File: src/rtl/alu_pkg.sv
// alu_pkg: shared definitions for the ALU responder.
//   - alu_op_t        : 3-bit opcode type
//   - OP_AND..OP_SLT  : opcode encodings
//   - is_legal_op()   : opcode legality; OP_SLT is legal only when the
//                       ALU_SLT_EN macro is defined at compile time.
package alu_pkg;

  typedef logic [2:0] alu_op_t;

  localparam alu_op_t OP_AND = 3'b000;
  localparam alu_op_t OP_OR  = 3'b001;
  localparam alu_op_t OP_ADD = 3'b010;
  localparam alu_op_t OP_SUB = 3'b110;
  localparam alu_op_t OP_SLT = 3'b111;

  function automatic logic is_legal_op(alu_op_t op);
    case (op)
      OP_AND, OP_OR, OP_ADD, OP_SUB: return 1'b1;
`ifdef ALU_SLT_EN
      OP_SLT:                        return 1'b1;
`endif
      default:                       return 1'b0;
    endcase
  endfunction

endpackage

File: src/rtl/alu_core.sv
// alu_core: purely combinational ALU datapath.
// Ports:
//   a, b  in  W  operands
//   op    in  3  opcode (see alu_pkg)
//   z     out W  result, modulo 2^W; 0 for illegal opcodes
//   ovf   out 1  signed overflow, ADD/SUB only
//   err   out 1  illegal opcode
// Compile-time option: ALU_SLT_EN enables signed set-less-than on op 111;
// without it no SLT logic exists and op 111 reports err.
module alu_core
  import alu_pkg::*;
#(
  parameter int W = 32
) (
  input  logic [W-1:0] a,
  input  logic [W-1:0] b,
  input  logic [2:0]   op,
  output logic [W-1:0] z,
  output logic         ovf,
  output logic         err
);

  localparam logic [W-1:0] ONE = {{(W-1){1'b0}}, 1'b1};

  logic [W-1:0] sum;
  logic [W-1:0] diff;
  logic         ovf_add;
  logic         ovf_sub;

  assign sum  = a + b;
  assign diff = a + ~b + ONE;

  // Overflow: operands that can produce an out-of-range result gave a
  // result whose sign disagrees with a.
  assign ovf_add = (a[W-1] == b[W-1]) && (sum[W-1]  != a[W-1]);
  assign ovf_sub = (a[W-1] != b[W-1]) && (diff[W-1] != a[W-1]);

  // NOTE: every output gets a default before the case so no path leaves
  // a variable unassigned, which would otherwise infer a latch.
  always_comb begin
    z   = '0;
    ovf = 1'b0;
    err = !is_legal_op(op);
    case (op)
      OP_AND: z = a & b;
      OP_OR:  z = a | b;
      OP_ADD: begin
        z   = sum;
        ovf = ovf_add;
      end
      OP_SUB: begin
        z   = diff;
        ovf = ovf_sub;
      end
`ifdef ALU_SLT_EN
      // Signed less-than: the true sign of (a - b) is the raw sign bit
      // corrected by overflow.
      OP_SLT: z = {{(W-1){1'b0}}, diff[W-1] ^ ovf_sub};
`endif
      default: ;
    endcase
  end

endmodule

File: src/rtl/alu_resp_unit.sv
// alu_resp_unit: registered, handshaked ALU execute responder.
// Ports:
//   clk, rst_n        clock, asynchronous active-low reset
//   req_valid/ready   request handshake; req_a, req_b (W), req_op (3)
//   rsp_valid/ready   response handshake
//   rsp_z (W)         result; rsp_zero, rsp_ovf, rsp_err flags
//   ops_done (CNT_W)  wrapping count of accepted responses
// One output register (EMPTY/FULL), 1-cycle latency, 1 op/cycle throughput.
// req_ready passes rsp_ready through combinationally (no skid buffer).
// Compile-time option: ALU_SLT_EN (forwarded to alu_core).
module alu_resp_unit
  import alu_pkg::*;
#(
  parameter int W     = 32,
  parameter int CNT_W = 16
) (
  input  logic             clk,
  input  logic             rst_n,
  input  logic             req_valid,
  output logic             req_ready,
  input  logic [W-1:0]     req_a,
  input  logic [W-1:0]     req_b,
  input  logic [2:0]       req_op,
  output logic             rsp_valid,
  input  logic             rsp_ready,
  output logic [W-1:0]     rsp_z,
  output logic             rsp_zero,
  output logic             rsp_ovf,
  output logic             rsp_err,
  output logic [CNT_W-1:0] ops_done
);

  typedef enum logic {EMPTY = 1'b0, FULL = 1'b1} state_t;

  localparam logic [CNT_W-1:0] CNT_ONE = {{(CNT_W-1){1'b0}}, 1'b1};

  state_t       state;
  logic         init_q;   // low until the first edge after reset release
  logic [W-1:0] core_z;
  logic         core_ovf;
  logic         core_err;
  logic         req_fire;
  logic         rsp_fire;

  alu_core #(.W(W)) u_core (
    .a   (req_a),
    .b   (req_b),
    .op  (req_op),
    .z   (core_z),
    .ovf (core_ovf),
    .err (core_err)
  );

  assign rsp_valid = (state == FULL);
  assign req_ready = init_q && (!rsp_valid || rsp_ready);
  assign req_fire  = req_valid && req_ready;
  assign rsp_fire  = rsp_valid && rsp_ready;

  // NOTE: all state here uses non-blocking assignments so every register
  // samples pre-edge values, independent of statement order.
  always_ff @(posedge clk or negedge rst_n) begin
    if (!rst_n) begin
      state    <= EMPTY;
      init_q   <= 1'b0;
      rsp_z    <= '0;
      rsp_zero <= 1'b0;
      rsp_ovf  <= 1'b0;
      rsp_err  <= 1'b0;
      ops_done <= '0;
    end else begin
      init_q <= 1'b1;
      if (rsp_fire) ops_done <= ops_done + CNT_ONE;

      // A request fire in either state loads the register; in FULL that
      // only happens alongside a response fire, so nothing is lost.
      if (req_fire) begin
        state    <= FULL;
        rsp_z    <= core_z;
        rsp_zero <= (core_z == '0);
        rsp_ovf  <= core_ovf;
        rsp_err  <= core_err;
      end else if (rsp_fire) begin
        state <= EMPTY;
      end
    end
  end

endmodule

File: config.mk
export PLATFORM = asap7
export DESIGN_NAME = alu_resp_unit
export DESIGN_NICKNAME = d
export VERILOG_FILES = /design/src/rtl/alu_pkg.sv /design/src/rtl/alu_core.sv /design/src/rtl/alu_resp_unit.sv
export SDC_FILE = /design/constraint.sdc
export NUM_CORES = 1
export LEC_CHECK = 0
export BUFFER_PORTS_ARGS = -buffer_cell BUFx2_ASAP7_75t_R
export CAP_MARGIN = 15
export CORE_UTILIZATION = 54
export CORNER = BC
export CTS_CLUSTER_SIZE = 30
export DETAILED_ROUTE_END_ITERATION = 6
export GPL_ROUTABILITY_DRIVEN = 0
export PLACE_DENSITY = 0.77
export SYNTH_ARGS = -nofsm -noshare
export SYNTH_HDL_FRONTEND = slang
export SYNTH_HIERARCHICAL = 1
export SYNTH_MINIMUM_KEEP_SIZE = 0
export SYNTH_SLANG_ARGS = --single-unit
File: constraint.sdc
# times in ps, capacitances in fF
create_clock -name clk -period 453 [get_ports clk]
set_input_delay 135.9 -clock clk [delete_from_list [all_inputs] [get_ports clk]]
set_output_delay 135.9 -clock clk [all_outputs]
set_load 2 [all_outputs]
After elaboration in Yosys (flattened, before gate mapping)
Index checks and enable logic that the tools add are counted.
{ "totals": {"ff_bits": 53, "output_inout_bits": 53, "elab_cells": 38} }
{ "classes": {"add_sub_neg": 4, "eq_ne": 7, "n_mux": 5, "bitwise": 3, "n_reduce_logical": 12} }
{ "ops": {"columns": ["cell", "count"], "rows": [
  ["one-hot mux 32 bit (4 select lines)", 1],
  ["adder 32 bit", 2],
  ["adder 32 x 1 -> 32 bit (second input constant)", 1],
  ["AND 32 bit", 1],
  ["zero test 32 bit", 1],
  ["inverter 32 bit", 1],
  ["OR 32 bit", 1],
  ["adder 16 x 1 -> 16 bit (second input constant)", 1],
  ["logical AND 1 bit", 5],
  ["OR reduction 4 bit", 1],
  ["== test 3 x 1 -> 1 bit (second input constant)", 1],
  ["== test 3 x 2 -> 1 bit (second input constant)", 1],
  ["== test 3 bit (second input constant)", 1],
  ["zero test 3 bit", 1],
  ["two-way mux 1 bit", 3],
  ["inequality test 1 bit", 3],
  ["zero test 1 bit", 2],
  ["one-hot mux 1 bit (2 select lines)", 1],
  ["nonzero test 2 bit", 1],
  ["== test 1 bit", 1],
  ["logical OR 1 bit", 1]
]} }

Depth between registers and ports, before layout
Gate-level depths: netlist (run 1).
{ "logic_depth": {"ltp_word": 6, "depth_mapped": 16} }

Hierarchy
The synthesis (run 1) kept the hierarchy.
{ "modules_own_cells": {"columns": ["mod", "instances", "cells_per_inst", "area_per_inst_um2"], "rows": [
  ["alu_core", 1, 702, 75.145],
  ["alu_resp_unit", 1, 242, 35.998]
]} }

Least setup slack after synthesis (run 1)
Ideal clock, no wire load.
{ "synth_timing": {"path_type": "input -> register", "start": "input port req_a[0]", "end": "register rsp_zero", "t_arrival_ps": 454.1, "path_slack_ps": -15.8, "cell_stages": 16, "cell_sequence": "BUFx6f -> NOR2x1 -> FAx1 -> MAJx2 -> MAJx2 -> AOI221x1 -> AO22x2 -> OAI21x1 -> AND2x2 -> AOI221x1 -> AO221x1 -> AO32x1 -> OR4x1 -> OR5x1 -> NOR2x1 -> AO31x2"} }
{ "synth_between": {"elab_chain_len": 4, "elab_cells_between_ends": 7, "classes_between": "3 x add/sub; 1 x mux; 2 x bitwise; 1 x reduce/logical"} }
{ "synth_lines": {"columns": ["item", "line", "text"], "rows": [
  ["from (decl)", "alu_resp_unit.sv:21", "input logic [W-1:0] req_a,"],
  ["adder 32 bit", "alu_core.sv:31", "assign diff = a + ~b + ONE;"],
  ["adder 32 x 1 -> 32 bit", "alu_core.sv:31", null],
  ["one-hot mux 32 bit (4 select lines) (*)", "alu_core.sv:44", "case (op)"],
  ["named net core_z[28]", "alu_resp_unit.sv:39", "logic [W-1:0] core_z;"],
  ["zero test 32 bit (*)", "alu_resp_unit.sv:79", "rsp_zero <= (core_z == '0);"],
  ["to (signal assigned)", "alu_resp_unit.sv:79", null],
  ["to (decl)", "alu_resp_unit.sv:27", "output logic rsp_zero,"]
]} }
Mark *: on every way through the listed nets, which the timed path passes. The rest lies on a longest branch.
A chain may end at the register's enable or synchronous reset.

Worst setup path after layout (run 1)
{ "layout_timing": {"start": "input port req_b[0]", "end": "register rsp_zero"} }
{ "layout_between": {"elab_chain_len": 5, "elab_cells_between_ends": 8, "classes_between": "3 x add/sub; 1 x mux; 3 x bitwise; 1 x reduce/logical"} }
{ "layout_lines": {"columns": ["item", "line", "text"], "rows": [
  ["from (decl)", "alu_resp_unit.sv:22", "input logic [W-1:0] req_b,"],
  ["inverter 32 bit", "alu_core.sv:31", null],
  ["adder 32 bit", "alu_core.sv:31", null],
  ["adder 32 x 1 -> 32 bit", "alu_core.sv:31", null],
  ["one-hot mux 32 bit (4 select lines) (*)", "alu_core.sv:44", null],
  ["named net core_z[28]", "alu_resp_unit.sv:39", null],
  ["zero test 32 bit (*)", "alu_resp_unit.sv:79", null]
]} }
Marks and branches as above.

==> flow_summary.ini, run 1 <==
[cts]
clkTransAtPathRegs_ps = 22
ctsResizeCount = 0
clock-sinks = 53
clkLatencyLatePin_ps = 45
cts_setup_buffers = 0
tritoncts.num_buffers = 5
cts-hold-fix-buffers = 0
cts-htree-levels = 2
clock-root-buffer = BUFx4_ASAP7_75t_R
cts_tree = done
clk_buf_depth = 2

[logic_synthesis]
synth.cells.most_frequent = INVx1_ASAP7_75t_R (121), AO21x1_ASAP7_75t_R (102), MAJx2_ASAP7_75t_R (90)
seq_area_frac_synth_pct = 18.08
yosysTopAreaCell = DFFASRHQNx1_ASAP7_75t_R
yosysUniqueCellTypes = 51
number_of_storage_elements_in_the_synthesis_netlist = 53
post-synth-top-count-cell = INVx1_ASAP7_75t_R
postSynthCellCount = 944
synth_ff_type = DFFASRHQNx1_ASAP7_75t_R
synth.top_cells.by_area = DFFASRHQNx1_ASAP7_75t_R (18%), MAJx2_ASAP7_75t_R (11%), AO21x1_ASAP7_75t_R (8.0%)
compound_gate_fraction_of_synth_area_pct = 26.26
combinational_family_with_the_most_area_after_synthesis = compound AO/OA/AOI/OAI gates
synth_fa_ha_area_share_pct = 10.99
synth_simple_gate_area_share_pct = 22.94
post_synth_xor_area_fraction_pct = 12.61
synthArstFlopShare_pct = 100.0
synth.top_cell.area_share_pct = 18.08
yosysWarnings = 33
synth.cell_area_um2 = 111.1
synthesized_area_divided_by_synthesized_cell_count_um2 = 0.1177

[worst_setup_path]
cp_slowest_cell = AO22x2_ASAP7_75t_R
crit_path_start_kind = input pin
critPathArrivalTime_ps = 461
path_cells = BUFx2 > INVx2 > NOR2x2 > FAx1 > MAJx2 > MAJx2 > AOI221x1 > AO22x2 > OAI21x1 > AND2x2 > AOI221x1 > AO221x1 > AO32x1 > OR4x1 > OR5x1 > NOR2x1 > AO31x2
setup.worst_path.class = in -> reg
critical_path_required_ps = 483
capturing_element_type_of_the_critical_path = flop
crit_fanout = 4
critical_path.max_stage_delay_ps = 31

[sta]
rsz0062_at_grt = no
fin_clk_skew_ps = 4.034
finalSetupViolations = 0
achievable-frequency_mhz = 2324
max_slew_violations = 0
period_share_pct = 94.97
finalHoldViolations = 0
tightestPinTransition_ps = 175.4
timing.final.crit_period_ps = 430.2
setup_slack_ps = 22.77
slew_headroom_pct = 45.18

[global_routing]
grt_max_degree = 54
first_global_vias = 8486
grt-ovfl-total = 0
groute.usage.overall_pct = 11.68
grt_first_pass_wirelength_um = 4125

[die]
initial_core_util_pct = 55.32
die_w_um = 16.35
standard_cell_row_count = 52
die_ar_um2 = 267.2
io-pin-count = 124
core_area_um2 = 200.9
die_h_um = 16.35

[pwr]
p_leak_nw = 82.99
power.internal_w = 0.0005342
switching_share_pct = 39.88
power_density_over_cell_area_nw_per_um2 = 6801
power.share.combinational_pct = 62.8
switching_power_w = 0.0003544
worst_ir_drop_vdd_mv = 2.602
power.share.clock_pct = 11.6
seq_power_share_pct = 25.7

[layout]
antenna_cells_inserted = 0
fin_nets = 1242
areaGrowthSynthToFinish_pct = 17.57
final_layout_size_suffix_gt1_share_pct = 49.83
postLayoutCoreUtil_pct = 65.04

[detailed_routing]
avgViaCountPerCell = 7.354
post-route-drc-count = 0
initialDrtViolationCount = 251
m4WireLength_um = 342
wl_per_cell_um = 2.037
route.antenna.remaining_nets = 0
routed_via_count = 9369
total_wire_length_um = 2595
wl_m2_um = 953
wl_m3_um = 1230
drtPass1Iterations = 4

[placement]
dpl_worst_slack_ps = -18.33
numPortBuffers = 123
post-dp-hpwl_um = 2190

[worst_hold_path]
holdCritPathClass = reg -> reg

[run_status]
run_status = complete, no violations

[job]
maxCapViolations = 0
## routing by layer
layer  GRT usage [%]  share of wire, %
M2             28.91                37
M3             23.55                47
M4             2.288                13
M5             1.869               2.7
M6                 0                 0
M7                 0                 0
## final cells by class
type	instances	area, um^2
tap	104	3.033
tie	54	2.362
fill	1214	70.25
timing repair buffer	222	17.98
clock inverter	1	0.1021
multi-input combinational	712	80.98
inverter	121	5.307
clock buffer	7	0.8165
sequential	53	20.09
## through the flow
stage                     power [W]  hold slack [ps]  instance area (um^2)  TNS, ps  std cells
after floorplan           0.0006475            45.18                 113.7        0        997
after global placement    0.0007841            41.67                 129.7   -16.62       1266
after detailed placement  0.0007881            42.38                 129.7   -18.33       1266
after CTS                 0.0008884            42.62                 130.7        0       1274
after global routing      0.0009185            44.19                 130.7        0       1274
final                     0.0008887            42.94                 130.7        0       1274
## worst max-delay path: cells and delay by family
kind,cells,cell delay (ps)
AO/OA/AOI/OAI,7,145
buffers and inverters,2,22
AND/OR/NAND/NOR,5,89
adder cells (fa/ha/maj),3,65
## power groups by stage
stage / Clock (W) / Combinational [W] / Sequential (W)
after global routing: 0.000108 / 0.000580 / 0.000230
after CTS: 0.000104 / 0.000557 / 0.000228
final: 0.000103 / 0.000558 / 0.000228
after global placement: 0 / 0.000552 / 0.000232
after detailed placement: 0 / 0.000556 / 0.000233
after floorplan: 0 / 0.000424 / 0.000223
## flip-flops by register name (all words and copies together), names as in the netlist
name       count
init_q         1
ops_done      16
rsp_err        1
rsp_ovf        1
rsp_valid      1
rsp_z         32
rsp_zero       1
## path summary, 6_finish.rpt
check,from,to,slack (ps),cells after the start
max,req_b[0],rsp_zero,23,17
min,ops_done[15],ops_done[15],43,2
max reg2reg,init_q,rsp_z[5],242,5
min reg2reg,ops_done[15],ops_done[15],43,2
max in group asynchronous,rst_n,rsp_z[7],297,1
min in group asynchronous,rst_n,rsp_z[19],123,1
## cell families after synthesis
logic type | after synthesis
AO/OA/AOI/OAI | 256
XOR/XNOR | 86
buffers and inverters | 178
other | 1
AND/OR/NAND/NOR | 278
flip-flops | 53
adder cells (fa/ha/maj) | 92
## placed cells by master (no fill, tap or decap), types with 6 or more instances in the layout
cell                     count
OR4x1_ASAP7_75t_R            8
XNOR2x2_ASAP7_75t_R         41
AO21x1_ASAP7_75t_R         102
OR2x2_ASAP7_75t_R           33
OAI21x1_ASAP7_75t_R         14
AO32x1_ASAP7_75t_R          25
NAND2x1_ASAP7_75t_R         25
BUFx3_ASAP7_75t_R           93
AOI21x1_ASAP7_75t_R         11
DFFASRHQNx1_ASAP7_75t_R     53
XOR2x2_ASAP7_75t_R          30
XNOR2x1_ASAP7_75t_R         12
NOR2x1_ASAP7_75t_R          67
BUFx2_ASAP7_75t_R          124
AO21x2_ASAP7_75t_R           6
BUFx6f_ASAP7_75t_R           6
OA21x2_ASAP7_75t_R          30
INVx1_ASAP7_75t_R          120
OR3x1_ASAP7_75t_R           20
OA211x2_ASAP7_75t_R         14
AND3x1_ASAP7_75t_R          22
AO221x1_ASAP7_75t_R         19
AND2x2_ASAP7_75t_R          73
OR5x1_ASAP7_75t_R            7
MAJx2_ASAP7_75t_R           90
TIEHIx1_ASAP7_75t_R         54
No activity file was read; power rests on OpenSTA's default activity.
==> run 2: changes to the inputs <==
--- a/config.mk
+++ b/config.mk
@@ -13,6 +13,7 @@
 export DETAILED_ROUTE_END_ITERATION = 6
 export GPL_ROUTABILITY_DRIVEN = 0
 export PLACE_DENSITY = 0.77
+export REMOVE_ABC_BUFFERS = 1
 export SYNTH_ARGS = -nofsm -noshare
 export SYNTH_HDL_FRONTEND = slang
 export SYNTH_HIERARCHICAL = 1
==> run 2 against run 1 <==
Effect of this change: via count is 1.0% higher; power is 1.0% higher; worst setup slack got worse by 13 ps; sequential share of layout area is 0.22 points lower; register-to-register slack lost 3 ps; first-iteration DRC count is 27% lower; count of clock-buffer cells in the layout unchanged.
==> flow_summary.ini, run 2 (synthesis results as in run 1) <==
[layout]
layout_common_cells = BUFx2_ASAP7_75t_R (124), INVx1_ASAP7_75t_R (121), BUFx3_ASAP7_75t_R (114)
fin_nets = 1264
total_area_of_multi_input_combinational_cells_um2 = 80.92
antenna_cells_inserted = 0
areaGrowthSynthToFinish_pct = 19.28
final_layout_size_suffix_gt1_share_pct = 50.59
largest_register_ffs = 32
final.fill_count = 1139
ff_latch_area_um2 = 20.09
reg.largest.list = rsp_z x32, ops_done x16
mostFrequentLayoutCell = BUFx2_ASAP7_75t_R
max_flop_register = rsp_z

[worst_hold_path]
timing.hold.worst_path_depth = 2
holdCritPathClass = reg -> reg
hold_start = ops_done[15]
worstHoldEndpoint = ops_done[15]

[worst_setup_path]
timing.reg2reg.worst_path_depth = 5
setup.reg_to_reg.worst_slack_ps = 239
r2r_start = init_q
crit_fanout = 4
critical_path_required_ps = 483
critPathArrivalTime_ps = 473
crit_path_start_kind = input pin
capturing_element_type_of_the_critical_path = flop
setup.worst_path.class = in -> reg
r2r_end = rsp_z[12]

[detailed_routing]
initialDrtViolationCount = 184
avgViaCountPerCell = 7.302
drtPass1Iterations = 4
route.antenna.remaining_nets = 0
total_wire_length_um = 2649
post-route-drc-count = 0
wl_per_cell_um = 2.044
routed_via_count = 9463

[cts]
clkTransAtPathRegs_ps = 20
ctsResizeCount = 0
clkLatencyLatePin_ps = 45
clk_buf_depth = 2
cts_setup_buffers = 0
cts_tree = done
clock-root-buffer = BUFx4_ASAP7_75t_R
tritoncts.num_buffers = 5
clock-sinks = 53
cts-hold-fix-buffers = 0
cts-htree-levels = 2

[die]
die_ar_um2 = 267.2
die_h_um = 16.35
io-pin-count = 124
standard_cell_row_count = 52
initial_core_util_pct = 55.32
die_w_um = 16.35
core_area_um2 = 200.9

[sta]
rsz0062_at_grt = no
fin_worst_hold_slack_ps = 42.03
finalSetupViolations = 0
fin_clk_skew_ps = 3.992
max_slew_violations = 0
slew_headroom_pct = 41.11
timing.final.crit_period_ps = 442.8
tightestPinTransition_ps = 188.5
finalHoldViolations = 0
period_share_pct = 97.74
achievable-frequency_mhz = 2259

[job]
maxCapViolations = 0

[global_routing]
grt_first_pass_wirelength_um = 4147
grt-ovfl-total = 0
groute.usage.overall_pct = 11.81
grt_max_degree = 54
first_global_vias = 8538

[run_status]
run_status = complete, no violations

[placement]
numPortBuffers = 123
post-dp-hpwl_um = 2251

[pwr]
power_density_over_cell_area_nw_per_um2 = 6772
worst_ir_drop_vdd_mv = 3.360
report.power.total_w = 0.0008978
p_leak_nw = 84.65
==> run 2: changes by cell type in the layout (fill, tap and decap cells not counted) <==
cell | before | now
BUFx3_ASAP7_75t_R | 93 | 114
BUFx6f_ASAP7_75t_R | 6 | 7
INVx1_ASAP7_75t_R | 120 | 121
INVx2_ASAP7_75t_R | 1 | 0
NOR2x1_ASAP7_75t_R | 67 | 68
NOR2x2_ASAP7_75t_R | 2 | 1
==> run 2: worst max-delay path by stage <==
| stage | cells past startpoint | endpoint | from |
|---|---|---|---|
| final | 17 | rsp_zero | req_b[0] |
| after detailed placement | 17 | rsp_zero | req_b[0] |
| after global placement | 17 | rsp_zero | req_b[0] |
| after global routing | 17 | rsp_zero | req_b[0] |
| after CTS | 17 | rsp_zero | req_b[0] |
| after floorplan | 16 | rsp_zero | req_b[0] |
==> run 2: cell type report <==
class	instances	area share, %
clock inverter	1	0.07698
timing repair buffer	244	15.06
sequential	53	15.15
clock buffer	7	0.6159
inverter	121	3.992
multi-input combinational	712	61.04
tie	54	1.782
tap	104	2.287
==> run 2: routing by layer <==
metal  GRT usage [%]  wire length [um]  up-vias
M6                 0                 0        0
M7                 0                 0        -
M2             28.58               950     5059
M1                 -                 -     3674
M3             24.58              1286      668
M4             2.332               352       62
M5             1.563                59        0
==> run 2: where the power goes <==
part,internal (W),switching [W],total [W]
Sequential,0.000193,0.0000367,0.000229
Clock,0.0000462,0.0000559,0.000102
Combinational,0.000301,0.000265,0.000566
==> run 2: stage by stage <==
stage / TNS, ps / setup WS [ps] / utilization, % / area (um^2) / std cells
2_1_floorplan: -15.67 / -15.67 / - / 108.7 / 940
3_3_place_gp: -29.50 / -29.50 / 65.53 / 131.7 / 1288
3_5_place_dp: -31.08 / -31.08 / 65.53 / 131.7 / 1288
4_1_cts: 0 / 12.42 / 65.99 / 132.6 / 1296
5_1_grt: 0 / 7.049 / 65.99 / 132.6 / 1296
6_report: 0 / 10.24 / 65.99 / 132.6 / 1296
==> run 2: critical path, cell delays in order <==
cell and delay (ps):
BUFx2_ASAP7_75t_R 12, INVx1_ASAP7_75t_R 9, NOR2x1_ASAP7_75t_R 12, FAx1_ASAP7_75t_R 22, MAJx2_ASAP7_75t_R 23, MAJx2_ASAP7_75t_R 19, AOI221x1_ASAP7_75t_R 27, AO22x2_ASAP7_75t_R 30
OAI21x1_ASAP7_75t_R 15, AND2x2_ASAP7_75t_R 20, AOI221x1_ASAP7_75t_R 11, AO221x1_ASAP7_75t_R 23, AO32x1_ASAP7_75t_R 25, OR4x1_ASAP7_75t_R 26, OR5x1_ASAP7_75t_R 34, NOR2x1_ASAP7_75t_R 11
AO31x2_ASAP7_75t_R 16
==> run 3: changes to the inputs <==
--- a/config.mk
+++ b/config.mk
@@ -7,12 +7,15 @@
 export LEC_CHECK = 0
 export BUFFER_PORTS_ARGS = -buffer_cell BUFx2_ASAP7_75t_R
 export CAP_MARGIN = 15
+export CORE_MARGIN = 1.2
 export CORE_UTILIZATION = 54
 export CORNER = BC
 export CTS_CLUSTER_SIZE = 30
 export DETAILED_ROUTE_END_ITERATION = 6
 export GPL_ROUTABILITY_DRIVEN = 0
+export MAX_ROUTING_LAYER = M5
 export PLACE_DENSITY = 0.77
+export RECOVER_POWER = 100
 export REMOVE_ABC_BUFFERS = 1
 export SYNTH_ARGS = -nofsm -noshare
 export SYNTH_HDL_FRONTEND = slang
==> run 3 against run 2 <==
Effect of this change: global-route usage up 2.9 points; die area up 5.0%; count of clock-buffer cells in the layout down 1; routed wire length up 1.2%; worst setup slack better by 2.3 ps; clock skew down 0.48 ps; clock power about the same.
==> flow_summary.ini, run 3 (synthesis results as in run 1) <==
[run_status]
run_status = complete, no violations

[die]
standard_cell_row_count = 52
die_w_um = 16.75
die_h_um = 16.75
initial_core_util_pct = 55.53
io-pin-count = 124
die_ar_um2 = 280.4
core_area_um2 = 200.2

[sta]
slew_headroom_pct = 43.78
finalSetupViolations = 0
achievable-frequency_mhz = 2270
period_share_pct = 97.24
fin_clk_skew_ps = 3.511
tightestPinTransition_ps = 179.9
setup_slack_ps = 12.52
fin_worst_hold_slack_ps = 42.89
timing.final.crit_period_ps = 440.5
max_slew_violations = 0
finalHoldViolations = 0
rsz0062_at_grt = no
tns_ps = 0

[global_routing]
grt_first_pass_wirelength_um = 4207
groute.usage.overall_pct = 14.68
first_global_vias = 8519
grt_max_degree = 54
grt-ovfl-total = 0

[layout]
largest_register_ffs = 32
final_layout_size_suffix_gt1_share_pct = 50.21
final.fill_count = 1179
areaGrowthSynthToFinish_pct = 19.00
fin_nets = 1261
final_cell_area_um2 = 132.3
reg.largest.list = rsp_z x32, ops_done x16
max_flop_register = rsp_z
mostFrequentLayoutCell = BUFx2_ASAP7_75t_R
antenna_cells_inserted = 0
layout_common_cells = BUFx2_ASAP7_75t_R (143), INVx1_ASAP7_75t_R (121), AO21x1_ASAP7_75t_R (105)

[pwr]
power_density_over_cell_area_nw_per_um2 = 6779
report.power.total_w = 0.0008966
p_leak_nw = 83.90
worst_ir_drop_vdd_mv = 3.060

[worst_setup_path]
r2r_end = rsp_z[9]
critical_path.max_stage_delay_ps = 35
crit_path_start_kind = input pin
critPathArrivalTime_ps = 471
r2r_start = init_q
timing.reg2reg.worst_path_depth = 5
worst_path_most_repeated_cell = AO21x1_ASAP7_75t_R
crit_path_start = req_b[0]
critical_path_required_ps = 484
setup.worst_path.class = in -> reg
cp_slowest_cell = OR5x1_ASAP7_75t_R
setup.reg_to_reg.worst_slack_ps = 200
capturing_element_type_of_the_critical_path = flop
crit_fanout = 4
path_cells = BUFx2 > BUFx2 > OA211x2 > OA22x2 > AO21x1 > AO221x2 > AO21x1 > AO21x1 > AO221x1 > AO221x1 > OA21x2 > AO21x1 > OR4x1 > OR5x1 > NOR2x1 > AO31x2

[cts]
cts-hold-fix-buffers = 0
clock-sinks = 53
clock-root-buffer = BUFx4_ASAP7_75t_R
cts_setup_buffers = 0
cts_tree = done
clkTransAtPathRegs_ps = 22
ctsResizeCount = 0
clkLatencyLatePin_ps = 45
tritoncts.num_buffers = 5
cts-htree-levels = 2
clk_buf_depth = 2

[job]
maxCapViolations = 0

[detailed_routing]
drtPass1Iterations = 4
total_wire_length_um = 2682
wl_per_cell_um = 2.074
post-route-drc-count = 0
route.antenna.remaining_nets = 0
routed_via_count = 9402
initialDrtViolationCount = 307
avgViaCountPerCell = 7.271

[worst_hold_path]
worstHoldEndpoint = ops_done[15]
hold_start = ops_done[15]
holdCritPathClass = reg -> reg
timing.hold.worst_path_depth = 2

[placement]
numPortBuffers = 123
post-dp-hpwl_um = 2264
dpl_worst_slack_ps = -32.36
post_dp_cell_area_um2 = 131.5
[run 3: cell types whose count changed in the layout (fill, tap and decap cells not counted)]
| cell | delta |
|---|---|
| INVx5_ASAP7_75t_R | -1 |
| BUFx3_ASAP7_75t_R | -24 |
| BUFx2_ASAP7_75t_R | +19 |
| AO21x2_ASAP7_75t_R | -3 |
| AO21x1_ASAP7_75t_R | +3 |
| INVx3_ASAP7_75t_R | +1 |
| CKINVDCx5p33_ASAP7_75t_R | +1 |
| BUFx6f_ASAP7_75t_R | +1 |
[run 3: routing by layer]
layer	wire length, um	part of all wire (%)	GRT usage [%]	vias up
M7	0	0	-	-
M5	52	1.9	1.624	0
M1	-	-	-	3666
M2	999	37	27.48	5003
M6	0	0	-	0
M4	297	11	1.733	67
M3	1332	50	23.64	666
[run 3: area by class of cell]
type | count | area [um^2] | share of cell area [%]
tie cells | 54 | 2.362 | 1.786
repair buffers | 241 | 19.46 | 14.72
clock buffers | 6 | 0.7436 | 0.5622
flip-flops and latches | 53 | 20.09 | 15.19
well taps | 104 | 3.033 | 2.293
clock inverters | 2 | 0.3937 | 0.2977
inverters | 121 | 5.293 | 4.002
multi-input cells | 712 | 80.88 | 61.15
[run 3: worst max-delay path by stage]
stage | end | slack, ps | cells after the start
global placement | rsp_zero | -29 | 17
global route | rsp_zero | 4 | 17
detailed placement | rsp_zero | -32 | 17
finish | rsp_zero | 13 | 16
CTS | rsp_zero | 14 | 17
floorplan | rsp_zero | -16 | 16
[run 3: worst max-delay path: cells and delay by family]
family	cells	cell delay, ps
simple gates	3	69
buf+inv	2	29
compound gates	11	235
[run 3: power by group]
part / internal [W] / switching (W) / total (W)
Combinational: 0.000298 / 0.000265 / 0.000563
Clock: 0.0000450 / 0.0000596 / 0.000105
Sequential: 0.000193 / 0.0000363 / 0.000229
Total: 0.000536 / 0.000361 / 0.000897
[run 3: per-stage QoR]
stage	utilization (%)	cells
3_5_place_dp	65.71	1285
2_1_floorplan	-	940
6_report	66.08	1293
5_1_grt	66.08	1293
4_1_cts	66.27	1293
3_3_place_gp	65.71	1285
